--- config.mk ---
export PLATFORM = asap7
export DESIGN_NAME = mem_trans_stage_flat
export DESIGN_NICKNAME = d
export VERILOG_FILES = /design/src/rtl/mem_trans_stage_if.sv /design/src/rtl/mem_trans_stage.sv /design/src/flat_wrapper.sv
export SDC_FILE = /design/constraint.sdc
export NUM_CORES = 1
export LEC_CHECK = 0
export BUFFER_PORTS_ARGS = -buffer_cell BUFx4_ASAP7_75t_R
export CORE_MARGIN = 1.5
export CORE_UTILIZATION = 40
export CORNER = WC
export DETAILED_ROUTE_END_ITERATION = 16
export HOLD_SLACK_MARGIN = 2.0
export PLACE_DENSITY = 0.68
export SKIP_CTS_REPAIR_TIMING = 1
export SLEW_MARGIN = 20
export SYNTH_ARGS = -nofsm -noshare
export SYNTH_HDL_FRONTEND = slang
export SYNTH_SLANG_ARGS = --single-unit
--- constraint.sdc ---
# times in ps, capacitances in fF
create_clock -name clk -period 740 [get_ports clk]
set_input_delay 148 -clock clk [delete_from_list [all_inputs] [get_ports clk]]
set_output_delay 148 -clock clk [all_outputs]
set_load 5 [all_outputs]
--- src/rtl/mem_trans_stage_if.sv ---
// Request/translation input bundle and dcache-side output bundle of mem_trans_stage.
// The stage itself uses the slave modport; the producer/consumer side uses master.
interface mem_trans_stage_if;
    logic        in_valid;
    logic        in_ready;
    logic [31:0] in_va;
    logic        in_is_store;
    logic [1:0]  in_size;
    logic [31:0] tr_pa;
    logic [1:0]  tr_mat;
    logic        tr_page_fault;
    logic        tr_page_invalid;
    logic        tr_page_dirty;
    logic        tr_plv_fault;
    logic        out_valid;
    logic        out_ready;
    logic [31:0] out_pa;
    logic [31:0] out_va;
    logic [1:0]  out_mat;
    logic        out_is_store;
    logic [1:0]  out_size;
    logic        out_exc;
    logic [5:0]  out_ecode;

    modport master (
        output in_valid, in_va, in_is_store, in_size,
               tr_pa, tr_mat, tr_page_fault, tr_page_invalid, tr_page_dirty, tr_plv_fault,
               out_ready,
        input  in_ready, out_valid, out_pa, out_va, out_mat, out_is_store, out_size,
               out_exc, out_ecode
    );

    modport slave (
        input  in_valid, in_va, in_is_store, in_size,
               tr_pa, tr_mat, tr_page_fault, tr_page_invalid, tr_page_dirty, tr_plv_fault,
               out_ready,
        output in_ready, out_valid, out_pa, out_va, out_mat, out_is_store, out_size,
               out_exc, out_ecode
    );
endinterface

--- src/rtl/mem_trans_stage.sv ---
// Memory translation stage: classifies LoongArch memory exceptions and buffers requests for the dcache.
// Optional alignment (ALE) check is enabled by defining MEM_TRANS_ALE_EN.
module mem_trans_stage #(
    parameter int DEPTH = 2
) (
    input  logic              clk,
    input  logic              reset,
    input  logic              flush,
    mem_trans_stage_if.slave  bus
);

    localparam logic [5:0] ECODE_NONE = 6'h00;
    localparam logic [5:0] ECODE_PIL  = 6'h01;
    localparam logic [5:0] ECODE_PIS  = 6'h02;
    localparam logic [5:0] ECODE_PME  = 6'h04;
    localparam logic [5:0] ECODE_PPI  = 6'h07;
    localparam logic [5:0] ECODE_ALE  = 6'h09;
    localparam logic [5:0] ECODE_TLBR = 6'h3F;

    typedef enum logic {RUN, HOLD} state_t;

    typedef struct packed {
        logic [31:0] pa;
        logic [31:0] va;
        logic [1:0]  mat;
        logic        isStore;
        logic [1:0]  size;
        logic        exc;
        logic [5:0]  ecode;
    } entry_t;

    state_t      r_state;
    state_t      w_stateNext;
    entry_t      r_mem [DEPTH];
    logic        r_headPtr;
    logic        r_tailPtr;
    logic [1:0]  r_count;

    logic        w_misaligned;
    logic        w_exc;
    logic [5:0]  w_ecode;
    logic        w_push;
    logic        w_pop;
    entry_t      w_newEntry;
    entry_t      w_head;

    function automatic logic nextPtr(input logic p);
        return (DEPTH == 1) ? 1'b0 : ~p;
    endfunction

`ifdef MEM_TRANS_ALE_EN
    // Size 3 is treated as a word access for alignment purposes.
    assign w_misaligned = ((bus.in_size == 2'd1) && bus.in_va[0]) ||
                          (bus.in_size[1] && (bus.in_va[1:0] != 2'b00));
`else
    assign w_misaligned = 1'b0;
`endif

    always_comb begin
        w_exc   = 1'b1;
        w_ecode = ECODE_NONE;
        if (w_misaligned) begin
            w_ecode = ECODE_ALE;
        end else if (bus.tr_page_fault) begin
            w_ecode = ECODE_TLBR;
        end else if (bus.tr_page_invalid) begin
            w_ecode = bus.in_is_store ? ECODE_PIS : ECODE_PIL;
        end else if (bus.tr_plv_fault) begin
            w_ecode = ECODE_PPI;
        end else if (bus.in_is_store && bus.tr_page_dirty) begin
            w_ecode = ECODE_PME;
        end else begin
            w_exc   = 1'b0;
        end
    end

    generate
        if (DEPTH == 1) begin : g_readyDepth1
            assign bus.in_ready = (r_state == RUN) && ((r_count == 2'd0) || bus.out_ready);
        end else begin : g_readyDepth2
            assign bus.in_ready = (r_state == RUN) && (r_count < 2'd2);
        end
    endgenerate

    assign w_push = bus.in_valid && bus.in_ready && !flush;
    assign w_pop  = bus.out_valid && bus.out_ready && !flush;

    assign w_newEntry = '{pa: bus.tr_pa, va: bus.in_va, mat: bus.tr_mat,
                          isStore: bus.in_is_store, size: bus.in_size,
                          exc: w_exc, ecode: w_ecode};

    // Entry storage is cleared only on reset so the outputs return to zero then.
    always_ff @(posedge clk) begin
        if (reset) begin
            for (int i = 0; i < DEPTH; i++) begin
                r_mem[i] <= '0;
            end
            r_headPtr <= 1'b0;
            r_tailPtr <= 1'b0;
            r_count   <= 2'd0;
        end else if (flush) begin
            r_headPtr <= 1'b0;
            r_tailPtr <= 1'b0;
            r_count   <= 2'd0;
        end else begin
            if (w_push) begin
                r_mem[r_tailPtr] <= w_newEntry;
                r_tailPtr        <= nextPtr(r_tailPtr);
            end
            if (w_pop) begin
                r_headPtr <= nextPtr(r_headPtr);
            end
            r_count <= r_count + 2'(w_push) - 2'(w_pop);
        end
    end

    always_ff @(posedge clk) begin
        if (reset) begin
            r_state <= RUN;
        end else begin
            r_state <= w_stateNext;
        end
    end

    always_comb begin
        w_stateNext = r_state;
        if (flush) begin
            w_stateNext = RUN;
        end else begin
            case (r_state)
                RUN:     if (w_push && w_exc) w_stateNext = HOLD;
                HOLD:    w_stateNext = HOLD;
                default: w_stateNext = RUN;
            endcase
        end
    end

    assign w_head           = r_mem[r_headPtr];
    assign bus.out_valid    = (r_count != 2'd0);
    assign bus.out_pa       = w_head.pa;
    assign bus.out_va       = w_head.va;
    assign bus.out_mat      = w_head.mat;
    assign bus.out_is_store = w_head.isStore;
    assign bus.out_size     = w_head.size;
    assign bus.out_exc      = w_head.exc;
    assign bus.out_ecode    = w_head.exc ? w_head.ecode : ECODE_NONE;

endmodule

--- src/flat_wrapper.sv ---
// flat-port wrapper written by rule: the top's interface ports become plain ports
module mem_trans_stage_flat 
#(
    parameter int DEPTH = 2
)
  (clk, reset, flush, bus_in_valid, bus_in_va, bus_in_is_store, bus_in_size, bus_tr_pa, bus_tr_mat, bus_tr_page_fault, bus_tr_page_invalid, bus_tr_page_dirty, bus_tr_plv_fault, bus_out_ready, bus_in_ready, bus_out_valid, bus_out_pa, bus_out_va, bus_out_mat, bus_out_is_store, bus_out_size, bus_out_exc, bus_out_ecode);
  mem_trans_stage_if bus_i ();
  input  logic clk;
  input  logic reset;
  input  logic flush;
  input wire logic [$bits(bus_i.in_valid)-1:0] bus_in_valid;
  input wire logic [$bits(bus_i.in_va)-1:0] bus_in_va;
  input wire logic [$bits(bus_i.in_is_store)-1:0] bus_in_is_store;
  input wire logic [$bits(bus_i.in_size)-1:0] bus_in_size;
  input wire logic [$bits(bus_i.tr_pa)-1:0] bus_tr_pa;
  input wire logic [$bits(bus_i.tr_mat)-1:0] bus_tr_mat;
  input wire logic [$bits(bus_i.tr_page_fault)-1:0] bus_tr_page_fault;
  input wire logic [$bits(bus_i.tr_page_invalid)-1:0] bus_tr_page_invalid;
  input wire logic [$bits(bus_i.tr_page_dirty)-1:0] bus_tr_page_dirty;
  input wire logic [$bits(bus_i.tr_plv_fault)-1:0] bus_tr_plv_fault;
  input wire logic [$bits(bus_i.out_ready)-1:0] bus_out_ready;
  output wire logic [$bits(bus_i.in_ready)-1:0] bus_in_ready;
  output wire logic [$bits(bus_i.out_valid)-1:0] bus_out_valid;
  output wire logic [$bits(bus_i.out_pa)-1:0] bus_out_pa;
  output wire logic [$bits(bus_i.out_va)-1:0] bus_out_va;
  output wire logic [$bits(bus_i.out_mat)-1:0] bus_out_mat;
  output wire logic [$bits(bus_i.out_is_store)-1:0] bus_out_is_store;
  output wire logic [$bits(bus_i.out_size)-1:0] bus_out_size;
  output wire logic [$bits(bus_i.out_exc)-1:0] bus_out_exc;
  output wire logic [$bits(bus_i.out_ecode)-1:0] bus_out_ecode;
  assign bus_i.in_valid = bus_in_valid;
  assign bus_i.in_va = bus_in_va;
  assign bus_i.in_is_store = bus_in_is_store;
  assign bus_i.in_size = bus_in_size;
  assign bus_i.tr_pa = bus_tr_pa;
  assign bus_i.tr_mat = bus_tr_mat;
  assign bus_i.tr_page_fault = bus_tr_page_fault;
  assign bus_i.tr_page_invalid = bus_tr_page_invalid;
  assign bus_i.tr_page_dirty = bus_tr_page_dirty;
  assign bus_i.tr_plv_fault = bus_tr_plv_fault;
  assign bus_i.out_ready = bus_out_ready;
  assign bus_in_ready = bus_i.in_ready;
  assign bus_out_valid = bus_i.out_valid;
  assign bus_out_pa = bus_i.out_pa;
  assign bus_out_va = bus_i.out_va;
  assign bus_out_mat = bus_i.out_mat;
  assign bus_out_is_store = bus_i.out_is_store;
  assign bus_out_size = bus_i.out_size;
  assign bus_out_exc = bus_i.out_exc;
  assign bus_out_ecode = bus_i.out_ecode;
  mem_trans_stage #(.DEPTH(DEPTH)) u_core (.clk(clk), .reset(reset), .flush(flush), .bus(bus_i));
endmodule
==> impl_metrics.env, run 1 <==
export IMPL_port_buffer_count=155
export IMPL_end_kind="output pin"
export IMPL_die_area_um2=360
export IMPL_holdWs_ps=63.4
export IMPL_final_hold_violation_count=0
export IMPL_drtIter0Drc=141
export IMPL_critPathArrivalTime_ps=519
export IMPL_period_minus_slack_ps=667
export IMPL_gp_congestion=0.514
export IMPL_via_count=7137
export IMPL_r2r_start="u_core.r_count[1]$_SDFF_PP0_"
export IMPL_worstMarginPinSlew_ps=236
export IMPL_nets=979
export IMPL_wl_m2_um=881
export IMPL_holdPathEnd="u_core.r_mem[0][54]$_SDFFCE_PN0P_"
export IMPL_powerDensity_nw_per_um2=3790
export IMPL_worst_r2r_setup_slack_ps=305
export IMPL_hold_depth=2
export IMPL_holdCritPathClass="in -> reg"
export IMPL_grt_use_total=0.0725
export IMPL_rsz0062_at_grt="false"
export IMPL_synth_flop_cell="DFFHQNx1"
export IMPL_ys_warn_count=1
export IMPL_hpwlAfterDp_mm=1.41
export IMPL_postSynth_asyncResetShare=0
export IMPL_seq_area_frac_synth=0.439
export IMPL_stdcell_area_um2=122
export IMPL_cts_sinks=154
export IMPL_netlist_instances=782
export IMPL_worstSetupPathType="reg -> out"
export IMPL_clock_fmax_mhz=1500
export IMPL_clk_latency_ps=125
export IMPL_required_ps=592
export IMPL_cap_viol_max_count=0
export IMPL_slew_viol_final=0
export IMPL_via_per_inst=6.93
export IMPL_critical_path_max_fanout=36
export IMPL_fin_setup_tns_ps=0
export IMPL_yosys_register_bits=154
export IMPL_fin_skew_ps=9.13
export IMPL_p_leak_nw=1760
export IMPL_start_util=0.410
export IMPL_irDropWorstVdd_uv=1550
export IMPL_grt_pass1_wl_mm=3.41
export IMPL_power_uw=464
export IMPL_pin_count=156
export IMPL_rows=58
export IMPL_period_share=0.901
export IMPL_clk_pin_slew_ps=25
export IMPL_remaining_drc_errors=0
export IMPL_htreeDepth=4
export IMPL_wl_mm=2.18
export IMPL_cts_buffers=17
export IMPL_utilization=0.490
export IMPL_m3WireLength_um=973
export IMPL_die_h_um=19.0
export IMPL_place_area_um2=116
export IMPL_layout_commonest_cell="BUFx4"
export IMPL_core_area_um2=249
export IMPL_min_from="bus_tr_pa[10]"
export IMPL_avgSynthCellArea_um2=0.131
export IMPL_drive_above_1_share=0.383
export IMPL_synth_area_um2=102
export IMPL_synth_fp_nets=860
export IMPL_m4_length_um=210
export IMPL_final_cell_mix="BUFx4, DFFHQNx1, INVx1"
export IMPL_postRouteAntennaNets=0
export IMPL_grt_overflow=0
export IMPL_first_global_vias=6563
export IMPL_setup_viol=0
export IMPL_slew_headroom=0.263
export IMPL_synth_cell_type_count=22
export IMPL_wl_per_cell_um=2.11
export IMPL_r2r_end="u_core.r_mem[0][73]$_SDFFCE_PN0P_"
export IMPL_cts_tree="built"
export IMPL_dr_pass1_iters=4
export IMPL_antenna_cells=0
export IMPL_start_kind="register"
export IMPL_grt_max_degree=74
export IMPL_fill_cells=1292
export IMPL_cts_max_path_buffers=2
export IMPL_root_buffer="BUFx4"
export IMPL_status="completed"
export IMPL_die_x_um=19.0
export IMPL_synthToLayoutAreaGrowth_pct=19.7
export IMPL_r2r_cells=4
-- worst max path at each step --
stage / startpoint / endpoint / slack, ps / depth (start not counted)
final: register / bus_out_pa[16] / 73 / 5
after global routing: register / bus_out_pa[16] / 49 / 5
after CTS: register / bus_out_pa[16] / 79 / 5
after detailed placement: reset / u_core.r_mem[0][72]$_SDFFCE_PN0P_ / 212 / 6
after global placement: reset / u_core.r_mem[0][11]$_SDFFCE_PN0P_ / 213 / 6
after floorplan: register / bus_out_ecode[4] / 232 / 6
-- cell usage after synthesis (4+ instances only) --
cell,count,area share
AND2x2,5,0.0043
AND3x1,75,0.064
AO21x1,80,0.068
AO22x1,14,0.018
AO22x2,60,0.086
BUFx12f,6,0.015
BUFx2,48,0.034
BUFx3,14,0.012
DFFHQNx1,154,0.44
INVx1,84,0.036
NAND2x1,76,0.065
NOR2x1,77,0.066
OA211x2,4,0.0046
OA21x2,75,0.075
-- state kept, by name, summed over array words and instances, names as in the netlist, named ones only --
register	count
u_core.r_tailPtr	1
u_core.r_mem	148
u_core.r_headPtr	1
u_core.r_state	1
u_core.r_count	2
-- layout make-up --
class	count	area [um2]	area share
well taps	116	3.38	0.0277
flip-flops and latches	154	44.9	0.367
inverters	84	3.72	0.0304
clock inverters	9	1.02	0.00834
repair buffers	170	17.1	0.140
clock buffers	23	5.12	0.0418
multi-input cells	474	47.0	0.385
-- worst max-delay path, cell delays in order, from the launching register on --
cell	delay (ps)
DFFHQNx1	91
INVx4	62
BUFx3	109
NAND2x1	27
OA21x2	37
BUFx4	50
-- metrics by stage --
stage | setup WS (ps) | instances
floorplan | 232 | 782
global placement | 213 | 998
detailed placement | 212 | 998
CTS | 78.7 | 1030
global route | 49.1 | 1030
finish | 73.1 | 1030
-- logic make-up (layout without fill, tap and decap cells) --
group / after synthesis / after routing / share of synthesized area
simple gates: 237 / 237 / 0.204
xor+xnor: 1 / 1 / 0.00157
buf+inv: 154 / 286 / 0.100
compound gates: 236 / 236 / 0.255
flops: 154 / 154 / 0.439
-- report_power, final --
group	internal, mW	switching, mW	total [mW]
registers	0.203	0.00211	0.205
logic	0.0285	0.0304	0.0601
clock network	0.120	0.0786	0.198
total	0.351	0.111	0.464
-- layer usage --
metal | GRT usage | part of all wire
M2 | 0.166 | 0.40
M3 | 0.135 | 0.45
M4 | 0.0298 | 0.096
M5 | 0.0265 | 0.051
M6 | 0 | 0
M7 | 0 | 0
Note: power is estimated with default switching activity, not from simulation.
==> run 2, diff against run 1 <==
--- a/config.mk
+++ b/config.mk
@@ -7,4 +7,4 @@
 export LEC_CHECK = 0
-export BUFFER_PORTS_ARGS = -buffer_cell BUFx4_ASAP7_75t_R
-export CORE_MARGIN = 1.5
+export BUFFER_PORTS_ARGS = -buffer_cell BUFx3_ASAP7_75t_R
+export CORE_MARGIN = 1
 export CORE_UTILIZATION = 40
==> constraint.sdc (replaced) <==
# times in ps, capacitances in fF
create_clock -name clk -period 740 [get_ports clk]
set_input_delay 74 -clock clk [delete_from_list [all_inputs] [get_ports clk]]
set_output_delay 74 -clock clk [all_outputs]
set_load 5 [all_outputs]
==> run 2 against run 1 <==
Against the previous run:
- clock-buffer cell count grew 3
- sequential cell count unchanged
- hold slack worse by 55 ps
- critical path type unchanged
- largest power group unchanged
- power rose by 1.7%
==> impl_metrics.env, run 2 (same netlist as run 1, synthesis figures left out) <==
export IMPL_nets=1113
export IMPL_drive_above_1_share=0.461
export IMPL_required_ps=666
export IMPL_die_area_um2=323
export IMPL_worstMarginPinSlew_ps=224
export IMPL_fin_setup_tns_ps=0
export IMPL_port_buffer_count=155
export IMPL_status="completed"
export IMPL_htreeDepth=4
export IMPL_end_kind="output pin"
export IMPL_drtIter0Drc=144
export IMPL_postRouteAntennaNets=0
export IMPL_period_share=0.833
export IMPL_gp_congestion=0.523
export IMPL_largest_reg_flops=148
export IMPL_cts_sinks=154
export IMPL_antenna_cells=0
export IMPL_layout_commonest_cell="BUFx3"
export IMPL_worstSetupPathType="reg -> out"
export IMPL_grt_pass1_wl_mm=3.27
export IMPL_final_hold_violation_count=0
export IMPL_slew_viol_final=0
export IMPL_period_minus_slack_ps=616
export IMPL_pin_count=156
export IMPL_r2r_cells=5
export IMPL_power_uw=472
export IMPL_setup_viol=0
export IMPL_slew_headroom=0.301
export IMPL_clk_latency_ps=123
export IMPL_fin_skew_ps=7.71
export IMPL_cts_buffers=17
export IMPL_final_cell_mix="BUFx3, DFFHQNx1, BUFx2"
export IMPL_remaining_drc_errors=0
export IMPL_cts_max_path_buffers=2
export IMPL_reg_top3="u_core.r_mem x148, u_core.r_count x2"
export IMPL_via_per_inst=6.61
export IMPL_die_x_um=18.0
export IMPL_start_util=0.410
export IMPL_root_buffer="BUFx4"
export IMPL_die_h_um=18.0
export IMPL_start_kind="register"
export IMPL_synthToLayoutAreaGrowth_pct=27.0
export IMPL_top_register="u_core.r_mem"
export IMPL_via_count=7691
export IMPL_critPathArrivalTime_ps=542
export IMPL_core_area_um2=249
export IMPL_cap_viol_max_count=0
export IMPL_wl_mm=2.24
export IMPL_clk_pin_slew_ps=23
export IMPL_hpwlAfterDp_mm=1.32
export IMPL_grt_use_total=0.0788
export IMPL_hold_depth=3
export IMPL_wl_per_cell_um=1.93
export IMPL_p_leak_nw=1830
export IMPL_rows=58
export IMPL_grt_max_degree=73
export IMPL_powerDensity_nw_per_um2=3630
export IMPL_clock_fmax_mhz=1620
export IMPL_irDropWorstVdd_uv=1590
export IMPL_holdCritPathClass="in -> reg"
export IMPL_rsz0062_at_grt="false"
export IMPL_critical_path_max_fanout=57
export IMPL_grt_overflow=0
export IMPL_first_global_vias=6584
export IMPL_cts_tree="built"
export IMPL_dr_pass1_iters=4
-- run 2: cell types whose count changed in the layout (fill, tap and decap cells not counted), moves of 3 or more --
cell and change:
BUFx4 -154, BUFx3 +151, BUFx2 +135, BUFx10 +5, INVx3 -3
-- run 2: final timing paths --
path	slack (ps)	endpoint	from
min	8	register	flush
max	124	bus_out_pa[26]	register
min reg2reg	98	u_core.r_mem[0][64]$_SDFFCE_PN0P_	u_core.r_mem[0][64]$_SDFFCE_PN0P_
max reg2reg	260	u_core.r_mem[0][16]$_SDFFCE_PN0P_	u_core.r_count[1]$_SDFF_PP0_
-- run 2: layout make-up --
| class | instances | area, um2 |
|---|---|---|
| fill | 1275 | 120 |
| multi-input combinational | 474 | 47.0 |
| sequential | 154 | 44.9 |
| timing repair buffer | 304 | 24.9 |
| clock buffer | 26 | 5.45 |
| inverter | 84 | 3.72 |
| tap | 116 | 3.38 |
| clock inverter | 5 | 0.452 |
-- run 2: report_power, final --
| part | switching (mW) | internal (mW) | leakage (nW) |
|---|---|---|---|
| clock network | 0.0754 | 0.123 | 121 |
| logic | 0.0333 | 0.0331 | 1310 |
| registers | 0.00210 | 0.203 | 397 |
-- run 2: stage by stage --
| step | util | hold slack, ps | cells | setup WS [ps] | cell area, um2 |
|---|---|---|---|---|---|
| 6_report | 0.520 | 7.98 | 1163 | 124 | 130 |
| 5_1_grt | 0.520 | 1.32 | 1163 | 97.6 | 130 |
| 4_1_cts | 0.480 | -24.6 | 1027 | 117 | 120 |
| 3_5_place_dp | 0.456 | 97.6 | 996 | 197 | 114 |
| 3_3_place_gp | 0.456 | 97.8 | 996 | 210 | 114 |
| 2_1_floorplan | - | 84.7 | 782 | 306 | 102 |
-- run 2: critical path, stage by stage, from the launching register on --
cell	delay [ps]
DFFHQNx1	91
INVx4	89
BUFx2	124
NAND2x1	30
OA21x2	35
BUFx3	37
-- run 2: layer usage --
layer	track usage	vias up	wire, um
M7	0	-	0
M4	0.0285	110	188
M6	0	2	0
M5	0.0312	2	106
M3	0.147	398	1030
M1	-	3106	-
M2	0.182	4073	917
==> run 3, diff against run 2 <==
PLACE_DENSITY = 0.71   (was 0.68)
clock period = 505 ps   (was 740 ps; I/O delays follow)
==> run 3 against run 2 <==
Against the previous run:
- clock skew down 0.087 ps
- hold slack better by 1.1 ps
- worst setup slack worse by 95 ps
- clock power up 42%
- utilization up 2.4 points
- non-clock buffer count up 71
- sequential power up 46%
- wire length up 1.7%
- largest power group unchanged
- combinational power up 55%
- clock-buffer cell count down 5
- first-iteration DRC count down 19%
==> impl_metrics.env, run 3 (same netlist as run 1, synthesis figures left out) <==
export IMPL_status="completed"
export IMPL_postRouteAntennaNets=0
export IMPL_top_register="u_core.r_mem"
export IMPL_end_kind="output pin"
export IMPL_holdWs_ps=9.03
export IMPL_remaining_drc_errors=0
export IMPL_root_buffer="BUFx4"
export IMPL_drtIter0Drc=116
export IMPL_final_cell_mix="BUFx2, BUFx3, DFFHQNx1"
export IMPL_reg_top3="u_core.r_mem x148, u_core.r_count x2"
export IMPL_grt_use_total=0.0791
export IMPL_wl_per_cell_um=1.84
export IMPL_period_minus_slack_ps=476
export IMPL_m4_length_um=196
export IMPL_place_area_um2=114
export IMPL_slew_headroom=0.259
export IMPL_clkPwrFrac=0.411
export IMPL_slew_viol_final=0
export IMPL_core_area_um2=249
export IMPL_worstMarginPinSlew_ps=237
export IMPL_p_leak_nw=1970
export IMPL_cap_viol_max_count=0
export IMPL_first_global_vias=6679
export IMPL_pin_count=156
export IMPL_period_share=0.943
export IMPL_min_from="bus_in_va[22]"
export IMPL_irDropWorstVdd_uv=2080
export IMPL_p_int_uw=510
export IMPL_die_area_um2=323
export IMPL_r2r_start="u_core.r_count[1]$_SDFF_PP0_"
export IMPL_layout_commonest_cell="BUFx2"
export IMPL_dr_pass1_iters=4
export IMPL_critPathArrivalTime_ps=426
export IMPL_stdcell_area_um2=136
export IMPL_wl_m2_um=898
export IMPL_r2r_end="u_core.r_mem[0][42]$_SDFFCE_PN0P_"
export IMPL_p_comb_frac=0.152
export IMPL_seq_power_share=0.437
export IMPL_largest_reg_flops=148
export IMPL_p_sw_uw=176
export IMPL_synthToLayoutAreaGrowth_pct=32.9
export IMPL_rsz0062_at_grt="false"
export IMPL_cts_tree="built"
export IMPL_worstSetupPathType="reg -> out"
export IMPL_nets=1185
export IMPL_holdCritPathClass="in -> reg"
export IMPL_clk_latency_ps=124
export IMPL_grt_max_degree=75
export IMPL_required_ps=455
export IMPL_clk_pin_slew_ps=25
export IMPL_powerDensity_nw_per_um2=5070
export IMPL_fill_cells=1283
export IMPL_cts_max_path_buffers=2
export IMPL_r2r_cells=6
export IMPL_drive_above_1_share=0.496
export IMPL_grt_pass1_wl_mm=3.30
export IMPL_hpwlAfterDp_mm=1.30
export IMPL_final_hold_violation_count=0
export IMPL_setup_viol=0
export IMPL_htreeDepth=4
export IMPL_worst_r2r_setup_slack_ps=86
export IMPL_start_kind="register"
export IMPL_gp_congestion=0.523
export IMPL_cts_buffers=17
export IMPL_m3WireLength_mm=1.09
export IMPL_grt_overflow=0
export IMPL_cts_sinks=154
export IMPL_die_h_um=18.0
export IMPL_wl_mm=2.28
export IMPL_endpoint="bus_out_ecode[0]"
export IMPL_critical_path_max_fanout=17
export IMPL_switching_share=0.256
export IMPL_antenna_cells=0
export IMPL_rows=58
export IMPL_die_x_um=18.0
export IMPL_start_util=0.410
export IMPL_port_buffer_count=155
export IMPL_via_count=8091
export IMPL_clock_fmax_mhz=2100
export IMPL_fin_skew_ps=7.62
export IMPL_via_per_inst=6.55
## run 3: cell type report
type | count | area, um2 | area share
clock inverter | 11 | 1.81 | 0.0133
multi-input combinational | 474 | 47.0 | 0.346
tap | 116 | 3.38 | 0.0249
inverter | 84 | 3.73 | 0.0275
sequential | 154 | 44.9 | 0.331
timing repair inverter | 1 | 0.0583 | 0.000429
timing repair buffer | 375 | 30.4 | 0.224
clock buffer | 21 | 4.52 | 0.0333
## run 3: metrics by stage
| step | TNS, ps | utilization | total power [mW] | setup slack, ps | cells |
|---|---|---|---|---|---|
| global route | 0 | 0.544 | 0.705 | 7.41 | 1236 |
| detailed placement | 0 | 0.457 | 0.394 | 99.9 | 996 |
| global placement | 0 | 0.457 | 0.394 | 102 | 996 |
| finish | 0 | 0.544 | 0.688 | 28.7 | 1236 |
| floorplan | 0 | - | 0.369 | 94.3 | 782 |
| CTS | -1183 | 0.482 | 0.670 | -22.9 | 1028 |
## run 3: worst min-delay path by stage
stage,to,cells after the start
finish,u_core.r_mem[0][34]$_SDFFCE_PN0P_,4
CTS,u_core.r_mem[0][11]$_SDFFCE_PN0P_,2
floorplan,u_core.r_mem[0][10]$_SDFFCE_PN0P_,1
detailed placement,u_core.r_mem[0][65]$_SDFFCE_PN0P_,2
global placement,u_core.r_mem[0][47]$_SDFFCE_PN0P_,2
global route,u_core.r_mem[0][24]$_SDFFCE_PN0P_,4
## run 3: critical path, stage by stage (launching register included)
cell	delay, ps
DFFHQNx1	100
BUFx2	49
INVx2	54
OA211x2	59
BUFx3	37
## run 3: per-layer routing
metal	up-vias	track usage
M1	3251	-
M2	4275	0.183
M3	458	0.149
M4	105	0.0294
M5	2	0.0279
M6	0	0
M7	-	0
## run 3: power groups by stage
stage	registers, mW	clock network [mW]	logic [mW]
2_1_floorplan	0.310	0	0.0593
3_3_place_gp	0.310	0	0.0840
3_5_place_dp	0.310	0	0.0841
4_1_cts	0.301	0.285	0.0844
5_1_grt	0.301	0.295	0.109
6_report	0.300	0.283	0.105
